--- config.mk ---
export PLATFORM = ihp-sg13g2
export DESIGN_NAME = wb_trace_buffer
export DESIGN_NICKNAME = d
export VERILOG_FILES = /design/src/rtl/wb_trace_buffer.sv
export SDC_FILE = /design/constraint.sdc
export NUM_CORES = 1
export LEC_CHECK = 0
export ABC_AREA = 1
export BUFFER_PORTS_ARGS = -buffer_cell sg13g2_buf_1
export CORE_UTILIZATION = 40
export CTS_BUF_LIST = sg13g2_buf_8
export CTS_CLUSTER_SIZE = 7
export DETAILED_ROUTE_END_ITERATION = 12
export PLACE_DENSITY = 0.61
export REMOVE_ABC_BUFFERS = 1
export SLEW_MARGIN = 0
export SYNTH_ARGS = -nofsm -noshare
export SYNTH_HDL_FRONTEND = slang
export SYNTH_SLANG_ARGS = --single-unit
--- constraint.sdc ---
create_clock -name Clk -period 2.68 [get_ports Clk]
set_clock_uncertainty 0.05 [all_clocks]
set_input_delay 0.536 -clock Clk [delete_from_list [all_inputs] [get_ports Clk]]
set_output_delay 0.536 -clock Clk [all_outputs]
set_load 0.1 [all_outputs]
--- src/rtl/wb_trace_buffer.sv ---
// Write-back trace capture: show-ahead FIFO of {PC, dest reg, data} for committed register writes.
// Optional build macro TRACE_SKIP_ZERO_EN: writes to $zero are never captured.
module wb_trace_buffer #(
    parameter int DEPTH = 16,
    parameter int AW    = 4,
    parameter int CNTW  = 8
) (
    input  logic            Clk,
    input  logic            Rst,
    input  logic            Capture_En,
    input  logic            WB_RegWrite,
    input  logic [4:0]      WB_WriteReg,
    input  logic [31:0]     WB_WriteData,
    input  logic [31:0]     WB_PC,
    output logic            Rd_Valid,
    output logic [31:0]     Rd_PC,
    output logic [4:0]      Rd_Reg,
    output logic [31:0]     Rd_Data,
    input  logic            Rd_Ack,
    output logic [AW:0]     Count,
    output logic            Full,
    output logic            Overflow,
    output logic [CNTW-1:0] Drop_Count
);

    localparam int EW = 69;
    localparam logic [AW:0] FULL_CNT = (AW+1)'(DEPTH);

    logic [EW-1:0]   mem [DEPTH];
    logic [EW-1:0]   head;
    logic [AW-1:0]   wr_ptr;
    logic [AW-1:0]   rd_ptr;
    logic [AW:0]     count_q;
    logic            overflow_q;
    logic [CNTW-1:0] drop_q;

    logic empty;
    logic full;
    logic skip;
    logic push_req;
    logic pop;
    logic push;
    logic drop;

`ifdef TRACE_SKIP_ZERO_EN
    assign skip = (WB_WriteReg == 5'd0);
`else
    assign skip = 1'b0;
`endif

    assign empty    = (count_q == '0);
    assign full     = (count_q == FULL_CNT);
    assign push_req = Capture_En & WB_RegWrite & ~skip;
    assign pop      = ~empty & Rd_Ack;
    // A pop on the same edge frees a slot, so a full FIFO still accepts the push.
    assign push     = push_req & (~full | pop);
    assign drop     = push_req & full & ~pop;

    always_ff @(posedge Clk) begin
        if (Rst) begin
            wr_ptr     <= '0;
            rd_ptr     <= '0;
            count_q    <= '0;
            overflow_q <= 1'b0;
            drop_q     <= '0;
        end else begin
            if (push) wr_ptr <= wr_ptr + AW'(1);
            if (pop)  rd_ptr <= rd_ptr + AW'(1);
            case ({push, pop})
                2'b10:   count_q <= count_q + (AW+1)'(1);
                2'b01:   count_q <= count_q - (AW+1)'(1);
                default: count_q <= count_q;
            endcase
            if (drop) overflow_q <= 1'b1;
            if (drop && (drop_q != '1)) drop_q <= drop_q + CNTW'(1);
        end
    end

    // Storage needs no reset; empty gating keeps stale contents off the outputs.
    always_ff @(posedge Clk) begin
        if (push && !Rst) mem[wr_ptr] <= {WB_PC, WB_WriteReg, WB_WriteData};
    end

    always_comb begin
        head     = mem[rd_ptr];
        Rd_Valid = ~empty;
        Rd_PC    = '0;
        Rd_Reg   = '0;
        Rd_Data  = '0;
        if (!empty) begin
            Rd_PC   = head[68:37];
            Rd_Reg  = head[36:32];
            Rd_Data = head[31:0];
        end
    end

    assign Count      = count_q;
    assign Full       = full;
    assign Overflow   = overflow_q;
    assign Drop_Count = drop_q;

endmodule

[Yosys cells after proc, flatten, opt, wreduce, memory -nomap -nowiden]
Memory sizes are Yosys's and may differ from the RTL's. A register that Yosys moved wholly into a read port is not among the register bits.
Cells that the tools add are included.
Storage, ports and cells
  input bits: 74
  memories kept: 1
  output and inout bits: 85
  word-level logic and storage cells: 37
  flip-flop bits (word level): 22
  RAM bits: 1104
Memories
  mem: depth 16, width 69, rd ports 1, clocked after Yosys merged registers in 1, write ports 1, line 29  | logic [EW-1:0] mem [DEPTH];
Operators by class
  bitwise logic cells: 9
  add/subtract/negate cells: 5
  equality and inequality tests: 4
  reduce and logical (&&, ||, !) cells: 5
  mux-type cells: 8
Operator list (count)
  32-bit two-way mux: 2
  5-bit case mux with 2 select lines: 1
  4-bit by 1-bit adder with 4-bit output, second input constant: 2
  8-bit by 1-bit adder with 8-bit output, second input constant: 1
  4-bit two-way mux: 2
  8-bit inequality test, second input constant: 1
  5-bit by 1-bit adder with 5-bit output, second input constant: 1
  1-bit bitwise AND: 5
  5-bit == test, second input constant: 1
  5-bit logical NOT: 1
  5-bit two-way mux: 1
  5-bit by 1-bit subtractor with 5-bit output, second input constant: 1
  1-bit NOT: 3
  2-bit by 1-bit == test with 1-bit output, second input constant: 1
  2-bit == test, second input constant: 1
  1-bit logical AND: 2
  1-bit two-way mux: 2
  2-bit nonzero test: 1
  1-bit logical NOT: 1
  1-bit bitwise OR: 1

[Logic depth before layout (Yosys ltp)]
Gate-level depths: netlist of run 1.
  word-level depth: 8
  gate-level depth with buffers: 14
  gate-level depth less buffers: 12

[Least setup slack after synthesis of run 1]
No wires, ideal clock.
  path type: reg-to-output
  from: reg count_q[0], in the netlist Count[0]
  to: out Rd_PC[11]
  path buffers: 4
  data required time: 2.094 ns
  slack: 0.048 ns
  arrival time: 2.046 ns
  stages on the path, launching flop included: 9
  cells stage by stage: dfrbpq_1 -> buf_8 -> nor2_2 -> nand3_1 -> buf_2 -> inv_1 -> buf_2 -> buf_1 -> a221oi_1
On the way
  longest elaborated chain between the ends: 2
Ends and longest elaborated chain
  start, declared: line 33  | logic [AW:0] count_q;
  start signal, assigned: line 70  | 2'b10: count_q <= count_q + (AW+1)'(1);
  start signal, assigned: line 71  | 2'b01: count_q <= count_q - (AW+1)'(1);
  start signal, assigned: line 72  | default: count_q <= count_q;
  5-bit logical NOT: line 51  | assign empty = (count_q == '0);
  32-bit two-way mux: line 90  | if (!empty) begin
  end, declared: line 16  | output logic [31:0] Rd_PC,
No other way between the ends.

==> run metrics, run 1 <==
status=finished, violations left; failing checks=max-fanout violations; maximum cell stage delay along the critical path=400 ps; Residual DRC=0; worst-path maximum fanout=8; Yosys top cell area share=54.4%; core area=253000 um^2; via/cell ratio=5.67; Layout Nets=8207; vias=46100; Syn. warnings=1; total gr overflow=0; count of hold-fix buffers inserted at cts=0; Die Width=540 um; P_sw=11.3 mW; clk slew on worst S/H paths=30 ps; sequential-to-total area share from yosys stat=54.4%; Netlist cell types=30; placed cell count=7900; Pwr Total=44.5 mW; first-pass GRT wire length=329 mm; critical path's slowest cell=a221oi_1; synthesized area per cell=16.3 um^2; Leak=8970 nW; cell taking the most area after synthesis=dfrbpq_1; vias in the first global route=47000; 1st-iter DRT viols=2141; Root Driver=buf_8; Max Buffers Root-to-Sink=4; Post-synth top cells=o21ai_1, nand2_1, dfrbpq_1; Area Overhead vs Synth=17.2%; Hold Crit Class=input pin to flop; Num Clock Sinks=1130; drt total wl=217 mm; VDD IR max=12.3 mV; kind of critical path=flop to primary output; IO buf count=158; Flop pwr share=54.8%; TAP cells=0; Arr. time, crit path=2030 ps; initial antenna violation count=1; max-fanout violation count=1; height of the chip=540 um; max frequency=0.382 GHz; most frequent cell after synthesis=o21ai_1; largest net degree at the start of global routing=17; Worst Path Required=2090 ps; antenna viol nets, final=0; GP Congestion=0.475; die area=291000 um^2; Final Max Tran Viols=0; switch share=25.3%; ranking of synthesized cells by area=dfrbpq_1, o21ai_1, nand2_1; Clock power frac=23.4%; initial core utilization=40.2%; TritonCTS clock tree=built; Post-DP Area=112000 um^2; H-tree levels=5; endpoints failing setup=0; Routed wire per std cell=26.7 um; dpl hpwl=163 mm; RSZ-0062 raised after global routing=yes; number of CTS-inserted buffers=211; Clk Latency, worst-skew pair=480 ps; register bit total from synthesis=1130; pwr dens=373 nW/um^2; CP cell instances=buf_1 > buf_8 > buf_2 > o21ai_1 > o21ai_1 > a21oi_1 > a221oi_1 > buf_8; Most used DFF post-synth=dfrbpq_1; crit share post-route=97.7%; Slew headroom=79.7%; max_cap viols=0; Slew @ Worst Pin=509 ps; CP Launch Type=flop; Non-Filler Instances=8135; Cell Rows=133; DRT Pass-1 Iters=5; ratio of cells with drive above 1 in the final layout=8.86%; CP Capture Type=primary output; P_int=33.2 mW; Mapped Area=102000 um^2; filler cell count=15000; IO Pins=159; Design Area, Final=119000 um^2; Syn Inst Count=6238; Fin. Hold Viols=0; minimum clock period=2620 ps; gr usage total=9.41%; antenna cell count=0; logic gate share of total power=21.8%
[power groups by stage]
stage / Combinational, mW / Clock, mW / Sequential, mW
after floorplan: 5.47 / 0 / 24.8
after global placement: 9.28 / 0 / 24.6
after detailed placement: 9.34 / 0 / 24.6
after CTS: 9.54 / 10.5 / 24.4
after global routing: 10.5 / 11.1 / 24.5
final: 9.70 / 10.4 / 24.4
[worst paths after layout]
check / start / depth (start not counted) / slack, ps / to
setup / recovery: flop / 8 / 60 / Rd_Data[28]
hold / removal: WB_WriteData[4] / 3 / 190 / mem[0][4]$_DFFE_PP_
hold reg to reg: mem[15][63]$_DFFE_PP_ / 2 / 230 / mem[15][63]$_DFFE_PP_
setup reg to reg: Count[0]$_SDFFE_PP0P_ / 10 / 510 / mem[12][49]$_DFFE_PP_
[sequential cells by signal (all words and copies together), names as in the netlist, named ones only]
name	cells
Count	5
Drop_Count	8
Overflow	1
mem	1104
rd_ptr	4
wr_ptr	4
[logic make-up (layout without fill, tap and decap cells)]
logic type / count (synthesis) / after routing / synth area share (%)
buf+inv: 803 / 1571 / 9.31
flops: 1130 / 1130 / 54.4
xor+xnor: 4 / 4 / 0.0570
simple gates: 2744 / 2744 / 22.3
compound gates: 1556 / 1556 / 14.0
other cells: 1 / 1130 / 0.00713
[critical path, delay by kind of cell (launching register included)]
family	cells	cell delay, ps
buffers and inverters	4	560
AOI/OAI and AO/OA	4	710
DFF	1	290
[layout by cell type, fill, tap and decap left out, types with 61 or more instances in the layout]
master and n:
a21oi_1 156, a21oi_2 61, buf_1 718, buf_2 145, buf_4 124, buf_8 348, dfrbpq_1 1127, inv_1 214
nand2_1 1212, nand2b_1 743, nand3_1 728, o21ai_1 1311, tiehi 1130
[routing by layer]
layer   GRT usage [%]  vias up  routed length, um
Metal3           16.4      635             102000
Metal1              -    24300                  -
Metal5              0        -                 78
Metal2           21.5    21200             111000
Metal4         0.0564       10               3630
[what timing repair did]
action                     CTS  global route
cloned                       0             0
hold endpoints to repair     0             0
setup endpoints to repair   69            69
pin swaps                   14            74
setup buffers                0            20
resized for setup          139           315
[final cells by class]
type                            count  area [um^2]  area share, %
Sequential cell                  1130        55400           46.4
Multi-Input combinational cell   4304        37300           31.3
Timing Repair Buffer             1137        12200           10.2
Tie cell                         1130         8200           6.87
Clock buffer                      213         5020           4.21
Inverter                          219         1220           1.02
Clock inverter                      2         14.5         0.0122
[metrics by stage]
stage	setup TNS, ps	setup WS [ps]	util [%]	hold slack (ps)
floorplan	-1937810	-17490	-	207
global placement	0	183	44.2	225
detailed placement	0	184	44.2	228
CTS	-517	-89.9	46.3	88.9
global route	-1320	-154	47.1	63.1
finish	0	62.0	47.1	188
No activity file was read; power rests on OpenSTA's default activity.
==> run 2, diff against run 1 <==
Settings changed: ABC_AREA 1 to not set, CORE_MARGIN set to 18.
==> run 2 against run 1 <==
The flow still finishes with violations (max-fanout violations). Via count shrank 36%. Global-route usage decreased by 1.0 points. First-iteration DRC count is 57% lower. Combinational power is 2.3% lower. Sequential share of layout area rose by 3.0 points. Power shrank 0.81%. Sequential power about the same. Maximum frequency grew 2.5%. Hold slack improved by 21 ps. Highest routed layer unchanged.
==> run metrics, run 2 <==
CP Capture Type=primary output (unchanged); largest net degree at the start of global routing=17 (unchanged); Area Overhead vs Synth=17.5% (was 17.2%); Post-synth top cells=mux2_1, dfrbpq_1, mux4_1 (was o21ai_1, nand2_1, dfrbpq_1); Worst R2R End=mem[0][60]$_DFFE_PP_ (was mem[12][49]$_DFFE_PP_); P_int=33.7 mW (was 33.2 mW); Flop pwr share=55.1% (was 54.8%); count of hold-fix buffers inserted at cts=0 (unchanged); height of the chip=524 um (was 540 um); VDD IR max=9.48 mV (was 12.3 mV); P_sw=10.4 mW (was 11.3 mW); 1st-iter DRT viols=925 (was 2141); ranking of synthesized cells by area=dfrbpq_1, mux2_1, mux4_1 (was dfrbpq_1, o21ai_1, nand2_1); Residual DRC=0 (unchanged); max-fanout violation count=1 (unchanged); vias=29500 (was 46100); core area=236000 um^2 (was 253000 um^2); most frequent cell after synthesis=mux2_1 (was o21ai_1); Clk Latency, worst-skew pair=490 ps (was 480 ps); max frequency=0.391 GHz (was 0.382 GHz); Setup TNS=0 ps (unchanged); antenna cell count=0 (unchanged); Slew @ Worst Pin=510 ps (was 509 ps); RSZ-0062 raised after global routing=yes (unchanged); Hold Crit Class=input pin to flop (unchanged); first-pass GRT wire length=265 mm (was 329 mm); Arr. time, crit path=1970 ps (was 2030 ps); Max Buffers Root-to-Sink=4 (unchanged); Metal3 wire len=86.8 mm (was 102 mm); antenna viol nets, final=0 (unchanged); ratio of cells with drive above 1 in the final layout=10.7% (was 8.86%); Num Clock Sinks=1130 (unchanged); register bit total from synthesis=1130 (unchanged); die area=275000 um^2 (was 291000 um^2); drt total wl=180 mm (was 217 mm); Yosys top cell area share=58.0% (was 54.4%); Slew headroom=79.7% (about the same); Metal4 WL post-DR=964 um (was 3.63 mm); number of CTS-inserted buffers=211 (unchanged); Syn Inst Count=3396 (was 6238); max FFs per register=1104 (unchanged); HP Start=WB_WriteData[13] (was WB_WriteData[4]); Leak=8450 nW (was 8970 nW); clk slew on worst S/H paths=30 ps (about the same); status=finished, violations left (unchanged); switch share=23.6% (was 25.3%); Largest Register=mem (unchanged); kind of critical path=flop to primary output (unchanged); minimum clock period=2550 ps (was 2620 ps); most common cell after layout, fill and taps aside=mux2_1 (was o21ai_1); Hold Crit Depth=2 (was 3); Worst Path Required=2090 ps (about the same); filler cell count=12800 (was 15000); sequential-to-total area share from yosys stat=58.0% (was 54.4%); pwr dens=394 nW/um^2 (was 373 nW/um^2); IO buf count=158 (unchanged); TAP cells=0 (unchanged); failing checks=max-fanout violations (unchanged); Hold Path End=mem[15][13]$_DFFE_PP_ (was mem[0][4]$_DFFE_PP_); Reg area=55400 um^2 (about the same); GP Congestion=0.472 (was 0.475); Layout Nets=5140 (was 8207); TritonCTS clock tree=built (unchanged); Final Max Tran Viols=0 (unchanged); vias in the first global route=33300 (was 47000); Die Width=524 um (was 540 um); H-tree levels=5 (unchanged); Mapped Area=95400 um^2 (was 102000 um^2); max_cap viols=0 (unchanged); Post-DP Area=106000 um^2 (was 112000 um^2); worst-path maximum fanout=8 (unchanged); synthesized area per cell=28.1 um^2 (was 16.3 um^2); Fin. Hold Viols=0 (unchanged); dpl hpwl=133 mm (was 163 mm); initial antenna violation count=3 (was 1); endpoints failing setup=0 (unchanged); multi-input logic area=35600 um^2 (was 37300 um^2); crit share post-route=95.3% (was 97.7%); IO Pins=159 (unchanged); total gr overflow=0 (unchanged); Clock power frac=23.4% (about the same); Routed wire per std cell=35.5 um (was 26.7 um); cell taking the most area after synthesis=dfrbpq_1 (unchanged); Reg2Reg Launch Point=Count[0]$_SDFFE_PP0P_ (unchanged); Cell Rows=128 (was 133); Syn. warnings=1 (unchanged); gr usage total=8.37% (was 9.41%); CP Launch Type=flop (unchanged); reg2reg setup slack=540 ps (was 510 ps); commonest cells after routing, fill and taps aside=mux2_1, tiehi, dfrbpq_1 (was o21ai_1, nand2_1, tiehi); Root Driver=buf_8 (unchanged); Design Area, Final=112000 um^2 (was 119000 um^2); Most used DFF post-synth=dfrbpq_1 (unchanged); Netlist cell types=32 (was 30); DRT Pass-1 Iters=4 (was 5); logic gate share of total power=21.5% (was 21.8%); R2R depth=10 (unchanged); Metal2 Wirelength=91.9 mm (was 111 mm); initial core utilization=40.4% (was 40.2%); via/cell ratio=5.82 (was 5.67)
==> run 2: cells by family after synthesis <==
family	share of synthesized area (%)
DFF	58.0
muxes	33.4
buffers and inverters	4.69
and+or+nand+nor	2.06
xor gates and xnor gates	0.259
AOI/OAI and AO/OA	1.60
other	0.00761
==> run 2: layout make-up <==
| cell class | count | area share (%) |
|---|---|---|
| tie cells | 1130 | 7.32 |
| flip-flops and latches | 1130 | 49.4 |
| clock buffers | 213 | 4.48 |
| inverters | 8 | 0.0405 |
| repair buffers | 731 | 7.01 |
| clock inverters | 3 | 0.0162 |
| multi-input cells | 1854 | 31.7 |
==> run 2: timing repair <==
item	4_1_cts	5_1_grt
hold endpoints to repair	0	0
resized for setup	49	70
pin swaps	9	21
setup buffers	5	12
endpoints found under the setup margin	67	62
==> run 2: worst max-delay path by stage <==
stage / endpoint / slack (ps) / depth (start not counted)
after floorplan: Rd_Data[10] / -7160 / 4
after global placement: Rd_PC[0] / -300 / 7
after detailed placement: Rd_PC[0] / -300 / 7
after CTS: Rd_PC[22] / -40 / 6
after global routing: Rd_PC[10] / -60 / 9
final: Rd_Data[22] / 130 / 8
==> run 2: power groups by stage <==
stage	Combinational (mW)	Clock, mW	Sequential (mW)
3_3_place_gp	9.38	0	24.6
5_1_grt	10.1	11.1	24.4
3_5_place_dp	9.37	0	24.6
6_report	9.48	10.3	24.3
4_1_cts	9.52	10.4	24.4
2_1_floorplan	6.16	0	24.7
==> run 2: critical path, stage by stage (launching register included) <==
cell      delay, ps
dfrbpq_2        260
buf_8           130
buf_2           170
mux4_1          270
mux2_1          240
nor2_1          110
a221oi_1         90
buf_2           120
buf_8           100
==> run 2: metal layers <==
metal / part of all wire, % / up-vias / GRT usage [%]
Metal5: 0.047 / - / 0.00615
Metal4: 0.54 / 6 / 0.0225
Metal3: 48 / 142 / 15.0
Metal2: 51 / 13500 / 18.8
Metal1: - / 15800 / -
==> run 2: stage by stage <==
step / total power [mW] / hold slack (ps) / util (%) / setup slack (ps) / cells
after floorplan: 30.9 / 249 / - / -7160 / 4122
after global placement: 33.9 / 239 / 45.1 / -301 / 4836
after detailed placement: 34.0 / 238 / 45.1 / -295 / 4836
after CTS: 44.3 / 120 / 47.3 / -44.7 / 5057
after global routing: 45.6 / 99.6 / 47.5 / -56.8 / 5069
final: 44.1 / 208 / 47.5 / 125 / 5069
==> run 3, diff against run 2 <==
Settings changed: PLACE_DENSITY 0.61 to 0.63.
Clock period 2.68 ns to 2.34 ns, I/O delays scaled along.
==> run 3 against run 2 <==
The run still ends with max-fanout violations unresolved. Non-clock buffer count rose by 83. Sequential share of layout area down 1.9 points. Global-route usage fell by 0.21 points. Cell area up 4.1%. Critical path type unchanged. Worst setup slack got worse by 110 ps. Power up 16%. Critical path depth increased by 1. Largest cell class unchanged. Sequential power up 15%. Sequential cell count unchanged.
==> run metrics, run 3 (synthesis gave the netlist of run 2 again) <==
status=finished, violations left (unchanged); failing checks=max-fanout violations (unchanged); height of the chip=524 um (unchanged); IO buf count=158 (unchanged); Final Max Tran Viols=0 (unchanged); placed cell count=4848 (was 4836); DRT Pass-1 Iters=4 (unchanged); Die Width=524 um (unchanged); Residual DRC=0 (unchanged); fin worst setup slack=13.6 ps (was 125 ps); Fin. Hold Viols=0 (unchanged); Arr. time, crit path=1810 ps (was 1970 ps); CP Launch Type=flop (unchanged); TAP cells=0 (unchanged); gr usage total=8.15% (was 8.37%); largest net degree at the start of global routing=17 (unchanged); initial core utilization=40.4% (unchanged); hold_ws=132 ps (was 208 ps); Metal4 usage=0% (was 0.0225%); H-tree levels=5 (unchanged); Metal2 Wirelength=90.7 mm (was 91.9 mm); Metal3 wire len=84.7 mm (was 86.8 mm); maximum cell stage delay along the critical path=240 ps (was 270 ps); Max Buffers Root-to-Sink=4 (unchanged); number of CTS-inserted buffers=211 (unchanged); drt total wl=176 mm (was 180 mm); die area=275000 um^2 (unchanged); Clk Latency, worst-skew pair=480 ps (was 490 ps); GP Congestion=0.477 (was 0.472); Cell Rows=128 (unchanged); total gr overflow=0 (unchanged); minimum clock period=2330 ps; Routed wire per std cell=34.2 um (was 35.5 um); Num Clock Sinks=1130 (unchanged); max_cap viols=0 (unchanged); RSZ-0062 raised after global routing=yes (unchanged); Pwr Total=51.2 mW (was 44.1 mW); CP Buf/Inv Count=5 (was 4); vias=29600 (was 29500); antenna cell count=0 (unchanged); multi-input logic area=35900 um^2 (was 35600 um^2); IO Pins=159 (unchanged); dpl hpwl=129 mm (was 133 mm); Slew headroom=79.5% (was 79.7%); Root Driver=buf_8 (unchanged); first-pass GRT wire length=260 mm (was 265 mm); clk slew on worst S/H paths=30 ps (about the same); Reg area=55400 um^2 (about the same); VDD IR max=10.6 mV (was 9.48 mV); via/cell ratio=5.75 (was 5.82); largest delay contributor family on the critical path=buffers and inverters (unchanged); most frequent CP cell=buf_8; core area=236000 um^2 (unchanged); filler cell count=12500 (was 12800); worst-path maximum fanout=8 (unchanged); Metal2 usage=18.4% (was 18.8%); endpoints failing setup=0 (unchanged); pwr dens=439 nW/um^2 (was 394 nW/um^2); Worst Path Required=1820 ps (was 2090 ps); TritonCTS clock tree=built (unchanged); Metal4 WL post-DR=727 um (was 964 um); Post-DP Area=107000 um^2 (was 106000 um^2); max FFs per register=1104 (unchanged); Design Area, Final=117000 um^2 (was 112000 um^2); Non-Filler Instances=5150 (was 5069); Metal3 GRT Util=14.5% (was 15.0%); gr busiest metal=Metal2 (unchanged); 1st-iter DRT viols=981 (was 925); ratio of cells with drive above 1 in the final layout=14.1% (was 10.7%); vias in the first global route=33400 (was 33300); max frequency=0.430 GHz; commonest cells after routing, fill and taps aside=mux2_1, tiehi, dfrbpq_1 (unchanged); CP Capture Type=primary output (unchanged); pre-CTS setup slack=18.0 ps (was -295 ps); kind of critical path=flop to primary output (unchanged); critical path's slowest cell=dfrbpq_2 (was mux4_1); CP cell instances=buf_8 > buf_16 > buf_16 > buf_8 > mux4_1 > mux2_1 > nor2_1 > a221oi_1 > buf_8 (was buf_8 > buf_2 > mux4_1 > mux2_1 > nor2_1 > a221oi_1 > buf_2 > buf_8); antenna viol nets, final=0 (unchanged); Hold Crit Class=input pin to flop (unchanged); Leak=8320 nW (was 8450 nW); max-fanout violation count=1 (unchanged); initial antenna violation count=0 (was 3); Largest Register=mem (unchanged); Layout Nets=5223 (was 5140); most common cell after layout, fill and taps aside=mux2_1 (unchanged); crit share post-route=99.4%; Area Overhead vs Synth=22.3% (was 17.5%); Slew @ Worst Pin=513 ps (was 510 ps)
[run 3: cell types whose count changed in the layout (fill, tap and decap cells not counted), sizes merged]
cell  previous run  this run
buf            944      1027
inv             11         9
[run 3: path summary, 6_finish.rpt]
check / start / endpoint / slack [ps] / cells after the start
worst max register to register: Count[1]$_SDFFE_PP0P_ / mem[10][2]$_DFFE_PP_ / 330 / 9
worst min-delay path: WB_WriteData[5] / mem[7][5]$_DFFE_PP_ / 130 / 2
worst min register to register: Overflow$_SDFFE_PP0P_ / Overflow$_SDFFE_PP0P_ / 230 / 2
worst max-delay path: flop / Rd_PC[1] / 10 / 9
[run 3: cell type report]
class / instances / area share (%)
sequential: 1130 / 47.5
multi-input combinational: 1854 / 30.8
timing repair buffer: 814 / 10.4
tie: 1130 / 7.03
clock buffer: 213 / 4.31
inverter: 8 / 0.0435
clock inverter: 1 / 0.00933
[run 3: metrics by stage]
stage,TNS [ps],util (%)
floorplan,-2854820,-
global placement,-1.39,45.5
detailed placement,0,45.5
CTS,-3190,48.5
global route,-7650,49.5
finish,0,49.5
[run 3: power by group]
part	internal, mW	switching (mW)
Combinational	4.94	6.56
Clock	6.71	5.12
Sequential	27.5	0.365
[run 3: layer usage]
metal	vias to the layer above	part of all wire, %
Metal1	16000	-
Metal3	129	48
Metal4	0	0.41
Metal2	13500	51
Metal5	-	0
[run 3: repair_timing]
| action | 4_1_cts | 5_1_grt |
|---|---|---|
| hold buffers | 0 | 0 |
| setup buffers | 28 | 64 |
| pin swaps | 41 | 62 |
| setup endpoints to repair | 69 | 70 |
| resized for setup | 235 | 197 |
